<file path="src/rtl/pipeline_scoreboard.sv">
// pipeline_scoreboard: ID-stage hazard detector with an internal DEPTH-entry
// shift register of in-flight writers (entry 0 = EXE, entry 1 = MEM, ...).
// Produces a stall request, per-source forwarding selects and a saturating
// stall-cycle counter.
// Optional feature macro: SCOREBOARD_FORWARD_EN (define to enable operand
// forwarding; undefined gives stall-only hazard detection).
module pipeline_scoreboard #(
    parameter int unsigned REG_ADDR_W = 4,
    parameter int unsigned DEPTH      = 2,
    parameter int unsigned CNT_W      = 16
) (
    input  logic                  clk,
    input  logic                  rst,
    input  logic                  id_valid,
    input  logic [REG_ADDR_W-1:0] id_src1,
    input  logic [REG_ADDR_W-1:0] id_src2,
    input  logic                  id_two_src,
    input  logic                  id_wb_en,
    input  logic [REG_ADDR_W-1:0] id_dest,
    input  logic                  id_mem_read,
    input  logic                  flush,
    output logic                  stall_out,
    output logic [2:0]            fwd_sel1,
    output logic [2:0]            fwd_sel2,
    output logic [CNT_W-1:0]      stall_cnt
);

    typedef struct packed {
        logic                  valid;
        logic                  wb_en;
        logic                  mem_read;
        logic [REG_ADDR_W-1:0] dest;
    } entry_t;

    entry_t           ent [DEPTH];
    entry_t           new_ent;
    logic [DEPTH-1:0] hit1;
    logic [DEPTH-1:0] hit2;
    logic             raw_stall;
    logic             issue;

    // Per-entry source matches, gated by a live ID instruction.
    always_comb begin
        hit1 = '0;
        hit2 = '0;
        for (int k = 0; k < int'(DEPTH); k++) begin
            hit1[k] = id_valid & ent[k].valid & ent[k].wb_en &
                      (ent[k].dest == id_src1);
            hit2[k] = id_valid & id_two_src & ent[k].valid & ent[k].wb_en &
                      (ent[k].dest == id_src2);
        end
    end

`ifdef SCOREBOARD_FORWARD_EN
    logic load_use1;
    logic load_use2;

    // Youngest match selects the forward source; a load in EXE cannot forward yet.
    always_comb begin
        fwd_sel1 = 3'd0;
        fwd_sel2 = 3'd0;
        for (int k = int'(DEPTH) - 1; k >= 0; k--) begin
            if (hit1[k]) fwd_sel1 = 3'(k + 1);
            if (hit2[k]) fwd_sel2 = 3'(k + 1);
        end
        load_use1 = hit1[0] & ent[0].mem_read;
        load_use2 = hit2[0] & ent[0].mem_read;
        if (load_use1) fwd_sel1 = 3'd0;
        if (load_use2) fwd_sel2 = 3'd0;
        raw_stall = load_use1 | load_use2;
    end
`else
    logic [DEPTH-1:0] unused_mem_read;

    // Stall-only: any pending writer of a source blocks the ID instruction.
    always_comb begin
        fwd_sel1        = 3'd0;
        fwd_sel2        = 3'd0;
        raw_stall       = (|hit1) | (|hit2);
        unused_mem_read = '0;
        for (int k = 0; k < int'(DEPTH); k++) begin
            unused_mem_read[k] = ent[k].mem_read;
        end
    end
`endif

    // A flushed ID instruction is dead, so it never needs to wait.
    always_comb begin
        stall_out        = raw_stall & ~flush;
        issue            = id_valid & ~stall_out & ~flush;
        new_ent          = '0;
        new_ent.valid    = issue;
        new_ent.wb_en    = issue & id_wb_en;
        new_ent.mem_read = issue & id_mem_read;
        new_ent.dest     = issue ? id_dest : '0;
    end

    // In-flight shift register; entry 0 takes the issued instruction or a bubble.
    always_ff @(posedge clk or negedge rst) begin
        if (!rst) begin
            for (int k = 0; k < int'(DEPTH); k++) begin
                ent[k] <= '0;
            end
        end else begin
            for (int k = 1; k < int'(DEPTH); k++) begin
                ent[k] <= ent[k-1];
            end
            ent[0] <= new_ent;
        end
    end

    // Saturating stall-cycle counter.
    always_ff @(posedge clk or negedge rst) begin
        if (!rst) begin
            stall_cnt <= '0;
        end else if (stall_out && (stall_cnt != {CNT_W{1'b1}})) begin
            stall_cnt <= stall_cnt + CNT_W'(1);
        end
    end

endmodule
</file>
<file path="config.mk">
export PLATFORM = ihp-sg13g2
export DESIGN_NAME = pipeline_scoreboard
export DESIGN_NICKNAME = d
export VERILOG_FILES = /design/src/rtl/pipeline_scoreboard.sv
export SDC_FILE = /design/constraint.sdc
export NUM_CORES = 1
export LEC_CHECK = 0
export ABC_AREA = 1
export BUFFER_PORTS_ARGS = -buffer_cell sg13g2_buf_2
export CAP_MARGIN = 10
export CORE_MARGIN = 24
export CORE_UTILIZATION = 59
export CTS_BUF_LIST = sg13g2_buf_8
export CTS_CLUSTER_DIAMETER = 60
export DETAILED_ROUTE_END_ITERATION = 16
export PLACE_DENSITY = 0.95
export SLEW_MARGIN = 30
export SYNTH_ARGS = -nofsm -noshare
export SYNTH_HDL_FRONTEND = slang
export SYNTH_SLANG_ARGS = --single-unit
</file>
<file path="constraint.sdc">
create_clock -name clk -period 4.4 [get_ports clk]
set_clock_uncertainty 0.2 [all_clocks]
set_input_delay 0.22 -clock clk [delete_from_list [all_inputs] [get_ports clk]]
set_output_delay 0.22 -clock clk [all_outputs]
set_load 0.05 [all_outputs]
</file>
### Yosys cells after proc, flatten, opt, wreduce, memory -nomap -nowiden

Cells that the tools add are included.
Widths: inputs -> output; s select.

* input port bits: 19
* output and inout port bits: 23
* flip-flop bits (word level): 28

* reduce and logical (&&, ||, !) cells: 3
* multiplexer cells: 1
* bitwise gates (word level): 20
* equality and inequality tests: 5
* add/sub/neg operators: 1

Operator list (count)
* $and 1x1->1: 17
* $add 16x1->16 const B: 1
* $eq 4x4->1: 4
* $ne 16x16->1 const B: 1
* $mux 4: 1
* $reduce_or 2->1: 2
* $not 1->1: 2
* $logic_and 1x1->1: 1
* $or 1x1->1: 1

### Depth between registers and ports, before layout

Gate-level depths: netlist of the first run.

* depth after elaboration: 11
* depth in mapped cells: 12
* gate-level depth less buffers: 11

### Worst setup path before layout of the first run

No wires, ideal clock.

* path type: register -> register
* start point: register stall_cnt[0]
* end point: register stall_cnt[4]
* path slack: 2.360 ns
* period minus slack after synthesis: 2.040 ns
* data arrival time: 1.720 ns
* data required time: 4.080 ns
* cell stages (with the launch flop): 13
* cells stage by stage: dfrbpq_1 -> nand2_2 -> nor3_2 -> nand4_1 -> nor3_2 -> nand3_1 -> nor3_2 -> nand3_1 -> buf_4 -> nand2_2 -> buf_8 -> nand2_1 -> nand2_1

* word-level cells in the longest chain between the ends: 2
* elaborated cells on any way between the ends: 3
* those cells by class: 1 x add/sub; 1 x eq/ne; 1 x reduce/logical

Ends and longest elaborated chain
* from (decl): line 25 `output logic [CNT_W-1:0] stall_cnt`
* from (signal assigned): line 117 `stall_cnt <= stall_cnt + CNT_W'(1);`
* parallel branches: the longest is 2 deep, another holds $add 16x1->16

Several ways; the timed one is not identified.
A chain may end at the register's enable or synchronous reset.

### Worst setup path in the final report of the first run

* start point: register stall_cnt[0]
* end point: register stall_cnt[9]

The elaborated chain is that of the path after synthesis.

==> results of run 1 <==
-- power by group through the flow --
| stage | sequential (mW) | combinational (mW) | clock, mW |
|---|---|---|---|
| floorplan | 0.356 | 0.0148 | 0 |
| global placement | 0.355 | 0.0262 | 0 |
| detailed placement | 0.355 | 0.0276 | 0 |
| CTS | 0.352 | 0.0278 | 0.144 |
| global route | 0.352 | 0.0303 | 0.156 |
| finish | 0.352 | 0.0280 | 0.143 |
-- worst max-delay path, delay by kind of cell, from the launching register on --
| kind | cells | cell delay [ns] |
|---|---|---|
| buffers and inverters | 2 | 0.34 |
| DFF | 1 | 0.25 |
| and+or+nand+nor | 9 | 1.45 |
-- metal layers --
metal,vias up,share of wire,GRT usage
Metal4,0,0.049,0.00546
Metal5,-,0,0
Metal2,537,0.58,0.157
Metal1,634,-,-
Metal3,51,0.37,0.0731
-- cells in the mapped netlist (3+ instances only) --
cell type,instances
a21oi_1,3
buf_1,7
dfrbpq_1,28
inv_1,12
nand2_1,30
nand2_2,3
nand2b_1,3
nand3_1,22
nand4_1,3
nor2_1,8
nor2b_1,12
nor3_2,3
o21ai_1,4
xnor2_1,12
xor2_1,9
-- layout by cell type (no fill, tap or decap) --
| cell | n |
|---|---|
| buf_2 | 34 |
| nand2_1 | 30 |
| dfrbpq_1 | 28 |
| nand3_1 | 22 |
| xnor2_1 | 12 |
| nor2b_1 | 12 |
| inv_1 | 12 |
| xor2_1 | 9 |
| buf_1 | 9 |
| nor2_1 | 8 |
| tielo | 6 |
| buf_8 | 5 |
| o21ai_1 | 4 |
| nand4_1 | 3 |
| nand2b_1 | 3 |
| nand2_2 | 3 |
| nor3_2 | 3 |
| a21oi_1 | 3 |
| nor4_1 | 2 |
| a21oi_2 | 1 |
| nor3_1 | 1 |
-- how the worst max path moves through the flow --
stage	depth (start not counted)	start	slack, ns	to
2_1_floorplan	12	stall_cnt[0]	2.36	stall_cnt[4]
3_3_place_gp	11	stall_cnt[0]	2.25	stall_cnt[7]
3_5_place_dp	11	stall_cnt[0]	2.10	stall_cnt[5]
4_1_cts	11	stall_cnt[0]	2.06	stall_cnt[8]
5_1_grt	11	stall_cnt[0]	1.83	stall_cnt[9]
6_report	11	stall_cnt[0]	2.02	stall_cnt[9]
-- cell type report --
| class | count | area, sq um |
|---|---|---|
| multi-input combinational | 116 | 1140 |
| clock buffer | 5 | 118 |
| sequential | 28 | 1370 |
| fill | 191 | 1210 |
| tie | 6 | 43.5 |
| inverter | 12 | 65.3 |
| timing repair buffer | 43 | 374 |
-- cell families after synthesis --
family,synth area share
DFF,0.510
and+or+nand+nor,0.282
xor gates and xnor gates,0.113
buffers and inverters,0.0628
other,0.00270
AOI/OAI and AO/OA,0.0290
-- sequential cells by signal, summed over array words and instances, names as in the netlist --
| signal | count |
|---|---|
| stall_cnt | 16 |
| ent | 12 |
-- through the flow --
stage	cell area [sq um]	power (mW)	hold slack, ns	instances
after floorplan	2720	0.371	-0.00684	172
after global placement	2990	0.381	-0.00461	205
after detailed placement	2990	0.383	-0.00430	205
after CTS	3110	0.524	0.0000601	210
after global routing	3110	0.538	0.0107	210
final	3110	0.523	-0.000301	210
==> out/results.ini, run 1 <==
[status]
outcome = finished, violations left
violations = negative hold slack

[setup_path]
critPathArrivalTime_ns = 2.20
reg2reg_depth = 11
reg2reg_slack_ns = 2.02
reg2reg_to = stall_cnt[9]
cp-start-kind = flip-flop
critPathMaxFanout = 8
crit_chain = nand2_2 -> nor3_2 -> nand4_1 -> nor3_2 -> nand3_1 -> nor3_2 -> nand3_1 -> buf_1 -> buf_1 -> nand3_1 -> nand2_1
critical_path_class = flip-flop to flip-flop
required_ns = 4.22
crit_path_max_incr_delay_ns = 0.27
slowest_stage = nand4_1
r2r_start = stall_cnt[0]
worstSetupEndpointType = flip-flop

[worst_hold_path]
whs_endpoint = ent[5]
min_path_cells = 0
hold_path_class = flip-flop to flip-flop
min_from = ent[12]

[clocking]
path_clk_slew_ns = 0.03
htree_levels = 2
hold_buffers = 0
cts_tree = done
post_cts_resized = 0
clock_path_buffers = 2
postCtsSetupBuffers = 0
numCtsBuffers = 5
clock-sinks = 28
cts_root_buffer = buf_8
clk_latency_ns = 0.15

[cells_and_area]
layout.nets = 231
final_util = 0.721
area_growth_pct = 15.8
n_antenna_cell = 0
drive_gt1_frac = 0.219

[floorplanning]
ios = 42
die-area_sq_um = 13300
fp-row-count = 17
die_h_um = 115
core_region_area_sq_um = 4320
tap_cells = 0
initial_core_util = 0.622
fp.dieW_um = 115

[logic_synthesis]
synthCells = 167
synth_top_cell_by_area = dfrbpq_1
ys_top_cells_by_area = dfrbpq_1 (51%), nand2_1 (8.1%), nand3_1 (7.4%)
ys_warn_count = 1
synth_top_area_frac = 0.510
avgSynthCellArea_sq_um = 16.1
netlist_area_sq_um = 2690
synth_cell_types = 21
ys_seq_elements = 28
seq_area_frac_synth = 0.510
synth_ff_type = dfrbpq_1

[sta]
max_freq_mhz = 420
rsz0062_at_grt = no
fin_crit_ns = 2.38
finalMaxSlewViolations = 0
post-route-period-util = 0.541
drv_fanout = 0
hold_slack_ns = -0.000301
finalSetupViolations = 0
hold_viol = 1
worst_slew_pin_slew_ns = 0.272
fin_ws_ns = 2.02
fin_tns_setup_ns = 0
slew_headroom = 0.892

[place]
pre_cts_ws_ns = 2.10
place_congestion = 0.538
io_buffers = 34
dp_hpwl_um = 4260

[power_and_ir_drop]
vdd_drop_max_uv = 1400
clkPwrFrac = 0.274
switching_power_mw = 0.0793
cell_internal_pwr_mw = 0.444
combPwrFrac = 0.054
p_sw_frac = 0.151
leakage_nw = 94.7
p_seq_frac = 0.672
powerDensity_nw_per_um2 = 168

[global_routing]
grt_pass1_wl_um = 8310
first_global_vias = 1203
grt_use_total = 0.0561
antenna_found_initial = 0
grt-ovfl-total = 0
grt_max_degree = 9

[drt]
wirelength_um = 5360
drt-wirelength-per-cell_um = 25.5
antenna_left = 0
post_drt_via_cell_ratio = 5.82
drcViolationCount = 0
first_pass_iters = 4
wl_metal3_um = 1990
vias = 1222
wl_metal4_um = 261
metal2_length_um = 3110
drt-initial-drc-count = 122

[flow_run]
drv_cap = 0

(Power assumes the default switching activity.)
==> run 2: changes to the inputs <==
Settings changed: ABC_AREA 1 to 0, CORE_UTILIZATION 59 to 53, PLACE_DENSITY 0.95 to 0.89.
Clock period 4.4 ns to 2.5 ns, I/O delays scaled along.
==> out/results.ini, run 2 <==
[status]
outcome = completed

[cells_and_area]
fin_area_sq_um = 2970
n_antenna_cell = 0
area_growth_pct = 22.7
fillers = 206
final_common_cell = buf_2
multi_input_area_sq_um = 954
largest_register_ffs = 16
final-seq-area_sq_um = 1370
layout_common_cells = buf_2 (34), dfrbpq_1 (28), xnor2_1 (14), xor2_1 (14), and2_1 (11)
top_register = stall_cnt
reg_top3 = stall_cnt: 16 flops, ent: 12 flops
layout.nets = 195
drive_gt1_frac = 0.247

[global_routing]
grt_max_degree = 9
use_metal4 = 0
busiest_layer = Metal2
grt-ovfl-total = 0
first_global_vias = 1094
gr-usage-metal3 = 0.0729
grt.metal2_usage = 0.134
antenna_found_initial = 0
grt_use_total = 0.0498
grt_pass1_wl_um = 7440

[logic_synthesis]
synth_most_common_cell = dfrbpq_1
netlist_area_sq_um = 2420
ys_seq_elements = 28
synth.top_cells.by_count = dfrbpq_1 (28), xnor2_1 (14), xor2_1 (14)
synth_top_area_frac = 0.568
synth_ff_type = dfrbpq_1
synth_top_cell_by_area = dfrbpq_1
synthCells = 125
ys_warn_count = 1
seq_area_frac_synth = 0.568
ys_top_cells_by_area = dfrbpq_1 (57%), xnor2_1 (8.4%), xor2_1 (8.4%)
avgSynthCellArea_sq_um = 19.3
synth_cell_types = 22

[place]
dp_hpwl_um = 3770
place_congestion = 0.505
dpl_cell_area_sq_um = 2750
io_buffers = 34

[setup_path]
critPathMaxFanout = 6
cp-start-kind = flip-flop
r2r_start = ent[12]
critical_path_class = flip-flop to output port
reg2reg_to = stall_cnt[3]
required_ns = 2.17
worstSetupEndpointType = output port
critPathArrivalTime_ns = 1.43
reg2reg_slack_ns = 0.81
endpoint = stall_out
cp-startpoint = ent[12]
reg2reg_depth = 8

[floorplanning]
die-area_sq_um = 13300
ios = 42
core_region_area_sq_um = 4320
fp-row-count = 17
fp.dieW_um = 116
die_h_um = 116
tap_cells = 0
initial_core_util = 0.560

[power_and_ir_drop]
p_seq_frac = 0.672
clkPwrFrac = 0.267
cell_internal_pwr_mw = 0.784
p_sw_frac = 0.145
combPwrFrac = 0.060
powerDensity_nw_per_um2 = 309
p_total_mw = 0.917
switching_power_mw = 0.133
vdd_drop_max_uv = 2380
leakage_nw = 103

[sta]
max_freq_mhz = 570
fin_tns_setup_ns = 0
post-route-period-util = 0.701
finalMaxSlewViolations = 0
slew_headroom = 0.904
rsz0062_at_grt = no
drv_fanout = 0
fin_crit_ns = 1.75
finalSetupViolations = 0
worst_slew_pin_slew_ns = 0.240
hold_viol = 0

[clocking]
clk_latency_ns = 0.14
path_clk_slew_ns = 0.03
post_cts_resized = 0
hold_buffers = 6
htree_levels = 2
clock_path_buffers = 2
numCtsBuffers = 5
cts_root_buffer = buf_8
postCtsSetupBuffers = 0
cts_tree = done
clock-sinks = 28

[drt]
drt-wirelength-per-cell_um = 26.1
drt-initial-drc-count = 50
drcViolationCount = 0
wirelength_um = 4540
first_pass_iters = 4
antenna_left = 0
post_drt_via_cell_ratio = 5.71
vias = 993

[worst_hold_path]
hold_path_class = flip-flop to flip-flop

[flow_run]
drv_cap = 0

-- run 2: cell types whose count changed in the layout (fill, tap and decap cells not counted), moves of 4 or more --
| cell | change |
|---|---|
| nand2_1 | -25 |
| nand3_1 | -12 |
| and2_1 | +11 |
| nor2b_1 | -10 |
| inv_1 | -8 |
| dlygate4sd3_1 | +6 |
| xor2_1 | +5 |
| nand4_1 | +4 |
| nor2_1 | -4 |
| o21ai_1 | -4 |
-- run 2: cell families after synthesis --
logic type / synth area share
compound gates: 0.0270
xor+xnor: 0.168
buf+inv: 0.0345
flops: 0.568
other cells: 0.00300
simple gates: 0.200
-- run 2: power groups by stage --
| stage | Clock [mW] | Combinational (mW) | Sequential, mW |
|---|---|---|---|
| after floorplan | 0 | 0.0250 | 0.624 |
| after global placement | 0 | 0.0461 | 0.622 |
| after detailed placement | 0 | 0.0489 | 0.622 |
| after CTS | 0.250 | 0.0547 | 0.617 |
| after global routing | 0.267 | 0.0604 | 0.617 |
| final | 0.245 | 0.0555 | 0.617 |
-- run 2: layout make-up --
| class | instances | area share |
|---|---|---|
| multi-input combinational | 84 | 0.322 |
| timing repair buffer | 47 | 0.154 |
| clock buffer | 5 | 0.0398 |
| inverter | 4 | 0.00734 |
| sequential | 28 | 0.462 |
| tie | 6 | 0.0147 |
-- run 2: critical path: stages, from the launching register on --
cell      delay, ns
dfrbpq_1       0.18
nand3_1        0.14
nor4_1         0.21
a22oi_1        0.13
a21oi_2        0.14
buf_1          0.16
buf_1          0.16
buf_2          0.18
-- run 2: metal layers --
layer   part of all wire  routed length, um
Metal5                 0                  0
Metal3              0.42               1910
Metal4             0.011                 49
Metal2              0.57               2580
-- run 2: how the worst min path moves through the flow --
stage	slack (ns)	end	depth (start not counted)	startpoint
final	0.005	ent[6]	0	ent[13]
after global routing	0.01	ent[6]	0	ent[13]
after CTS	0.007	ent[6]	0	ent[13]
after detailed placement	-0.001	ent[6]	0	ent[13]
after global placement	-0.003	ent[6]	0	ent[13]
after floorplan	-0.007	ent[5]	0	ent[12]
-- run 2: per-stage QoR --
stage	utilization	hold slack [ns]	cells	setup slack, ns
finish	0.687	0.00508	174	0.747
global route	0.687	0.0132	174	0.622
CTS	0.687	0.00652	174	0.746
detailed placement	0.637	-0.00131	163	0.810
global placement	0.637	-0.00277	163	0.920
floorplan	-	-0.00684	130	0.999
==> run 3: changes to the inputs <==
Settings changed: CORE_UTILIZATION 53 to 48, PLACE_DENSITY 0.89 to 0.86.
Clock period 2.5 ns to 1.6 ns, I/O delays scaled along.
==> out/results.ini, run 3 (synthesized netlist as in run 2, its figures left out) <==
[flow_run]
drv_cap = 0

[cells_and_area]
fin_cells = 181
largest_register_ffs = 16
final_util = 0.635
area_growth_pct = 26.1
layout.nets = 202
layout_common_cells = buf_2 (37), dfrbpq_1 (28), xnor2_1 (14), xor2_1 (14), and2_1 (11)
reg_top3 = stall_cnt: 16 flops, ent: 12 flops
n_antenna_cell = 0
drive_gt1_frac = 0.260
final_common_cell = buf_2
top_register = stall_cnt

[drt]
wirelength_um = 4620
vias = 1003
antenna_left = 0
drt-wirelength-per-cell_um = 25.5
drcViolationCount = 0
first_pass_iters = 4
post_drt_via_cell_ratio = 5.54
drt-initial-drc-count = 85

[sta]
rsz0062_at_grt = no
drv_fanout = 0
finalMaxSlewViolations = 0
fin_tns_setup_ns = 0
slew_headroom = 0.927
hold_viol = 0
max_freq_mhz = 678
fin_crit_ns = 1.47
worst_slew_pin_slew_ns = 0.184
finalSetupViolations = 0
post-route-period-util = 0.921

[place]
io_buffers = 34
placedCellCount = 162
place_congestion = 0.536
dp_hpwl_um = 3760

[clocking]
clock-sinks = 28
cts_root_buffer = buf_8
clock_path_buffers = 2
post_cts_resized = 0
path_clk_slew_ns = 0.03
htree_levels = 2
cts_tree = done
numCtsBuffers = 5
clk_latency_ns = 0.14

[setup_path]
crit_buf_inv = 1
critPathTopFamily = compound AO/OA/AOI/OAI gates
required_ns = 1.42
r2r_start = ent[3]
crit_path_max_incr_delay_ns = 0.19
critPathArrivalTime_ns = 1.30
cp-start-kind = flip-flop
worstSetupEndpointType = flip-flop
crit_chain = xor2_1 -> nor4_1 -> a22oi_1 -> a21oi_2 -> buf_1 -> nand4_1 -> xnor2_1
critPathMaxFanout = 6
cp-startpoint = ent[3]
slowest_stage = dfrbpq_1
critical_path_class = flip-flop to flip-flop

[floorplanning]
die-area_sq_um = 14200
fp.dieW_um = 119
fp-row-count = 18
ios = 42
core_region_area_sq_um = 4800
initial_core_util = 0.503
die_h_um = 119
tap_cells = 0

[global_routing]
first_global_vias = 1079
grt_pass1_wl_um = 7120
grt-ovfl-total = 0
grt_use_total = 0.0463
antenna_found_initial = 0
grt_max_degree = 9

[power_and_ir_drop]
powerDensity_nw_per_um2 = 470
vdd_drop_max_uv = 2250
leakage_nw = 128

[worst_hold_path]
hold_path_class = flip-flop to flip-flop
min_from = ent[12]

[status]
outcome = completed

run 3: cell count changes in the layout (fill, tap and decap cells not counted), sizes merged:
cell         before  now
buf              46   52
dlygate4sd3       6    7
run 3: what timing repair did:
| item | 4_1_cts | 5_1_grt |
|---|---|---|
| setup buffers | 0 | 7 |
| endpoints found under the hold margin | 9 | 0 |
| endpoints found under the setup margin | 0 | 11 |
| hold buffers | 7 | 0 |
run 3: path summary, 6_finish.rpt:
| check | cells past startpoint | slack [ns] | to |
|---|---|---|---|
| setup / recovery | 7 | 0.13 | stall_cnt[7] |
| hold / removal | 0 | 0.005 | ent[5] |
| setup reg to reg | 7 | 0.13 | stall_cnt[7] |
| hold reg to reg | 0 | 0.005 | ent[5] |
| max in group asynchronous | 4 | 0.46 | ent[0] |
| min in group asynchronous | 2 | 0.30 | stall_cnt[0] |
run 3: stage by stage:
step           worst slack (ns)  power [mW]  instance area (sq um)  hold WS [ns]
2_1_floorplan            0.0986        1.01                   2450       -0.0335
3_3_place_gp              0.145        1.04                   2760      -0.00357
3_5_place_dp             0.0847        1.05                   2760      0.000326
4_1_cts                  0.0694        1.44                   3000        0.0104
5_1_grt                  0.0222        1.48                   3050        0.0222
6_report                  0.126        1.43                   3050       0.00548
run 3: layout make-up:
class,count,area (sq um)
Timing Repair Buffer,54,539
Tie cell,6,43.5
Fill cell,242,1750
Sequential cell,28,1370
Multi-Input combinational cell,84,954
Inverter,4,21.8
Clock buffer,5,118
run 3: worst register-to-register path, stage by stage (launching register included):
cell and delay (ns):
dfrbpq_1 0.19, xor2_1 0.11, nor4_1 0.16, a22oi_1 0.13, a21oi_2 0.18, buf_1 0.13
nand4_1 0.14, xnor2_1 0.12
run 3: per-layer routing:
metal,up-vias,wire length [um],track usage
Metal4,0,49,0
Metal5,-,0,0
Metal1,547,-,-
Metal2,441,2580,0.123
Metal3,15,1980,0.0692
run 3: report_power, final:
| group | switching [mW] | internal (mW) |
|---|---|---|
| sequential | 0.00698 | 0.957 |
| combinational | 0.0490 | 0.0390 |
| clock | 0.149 | 0.231 |
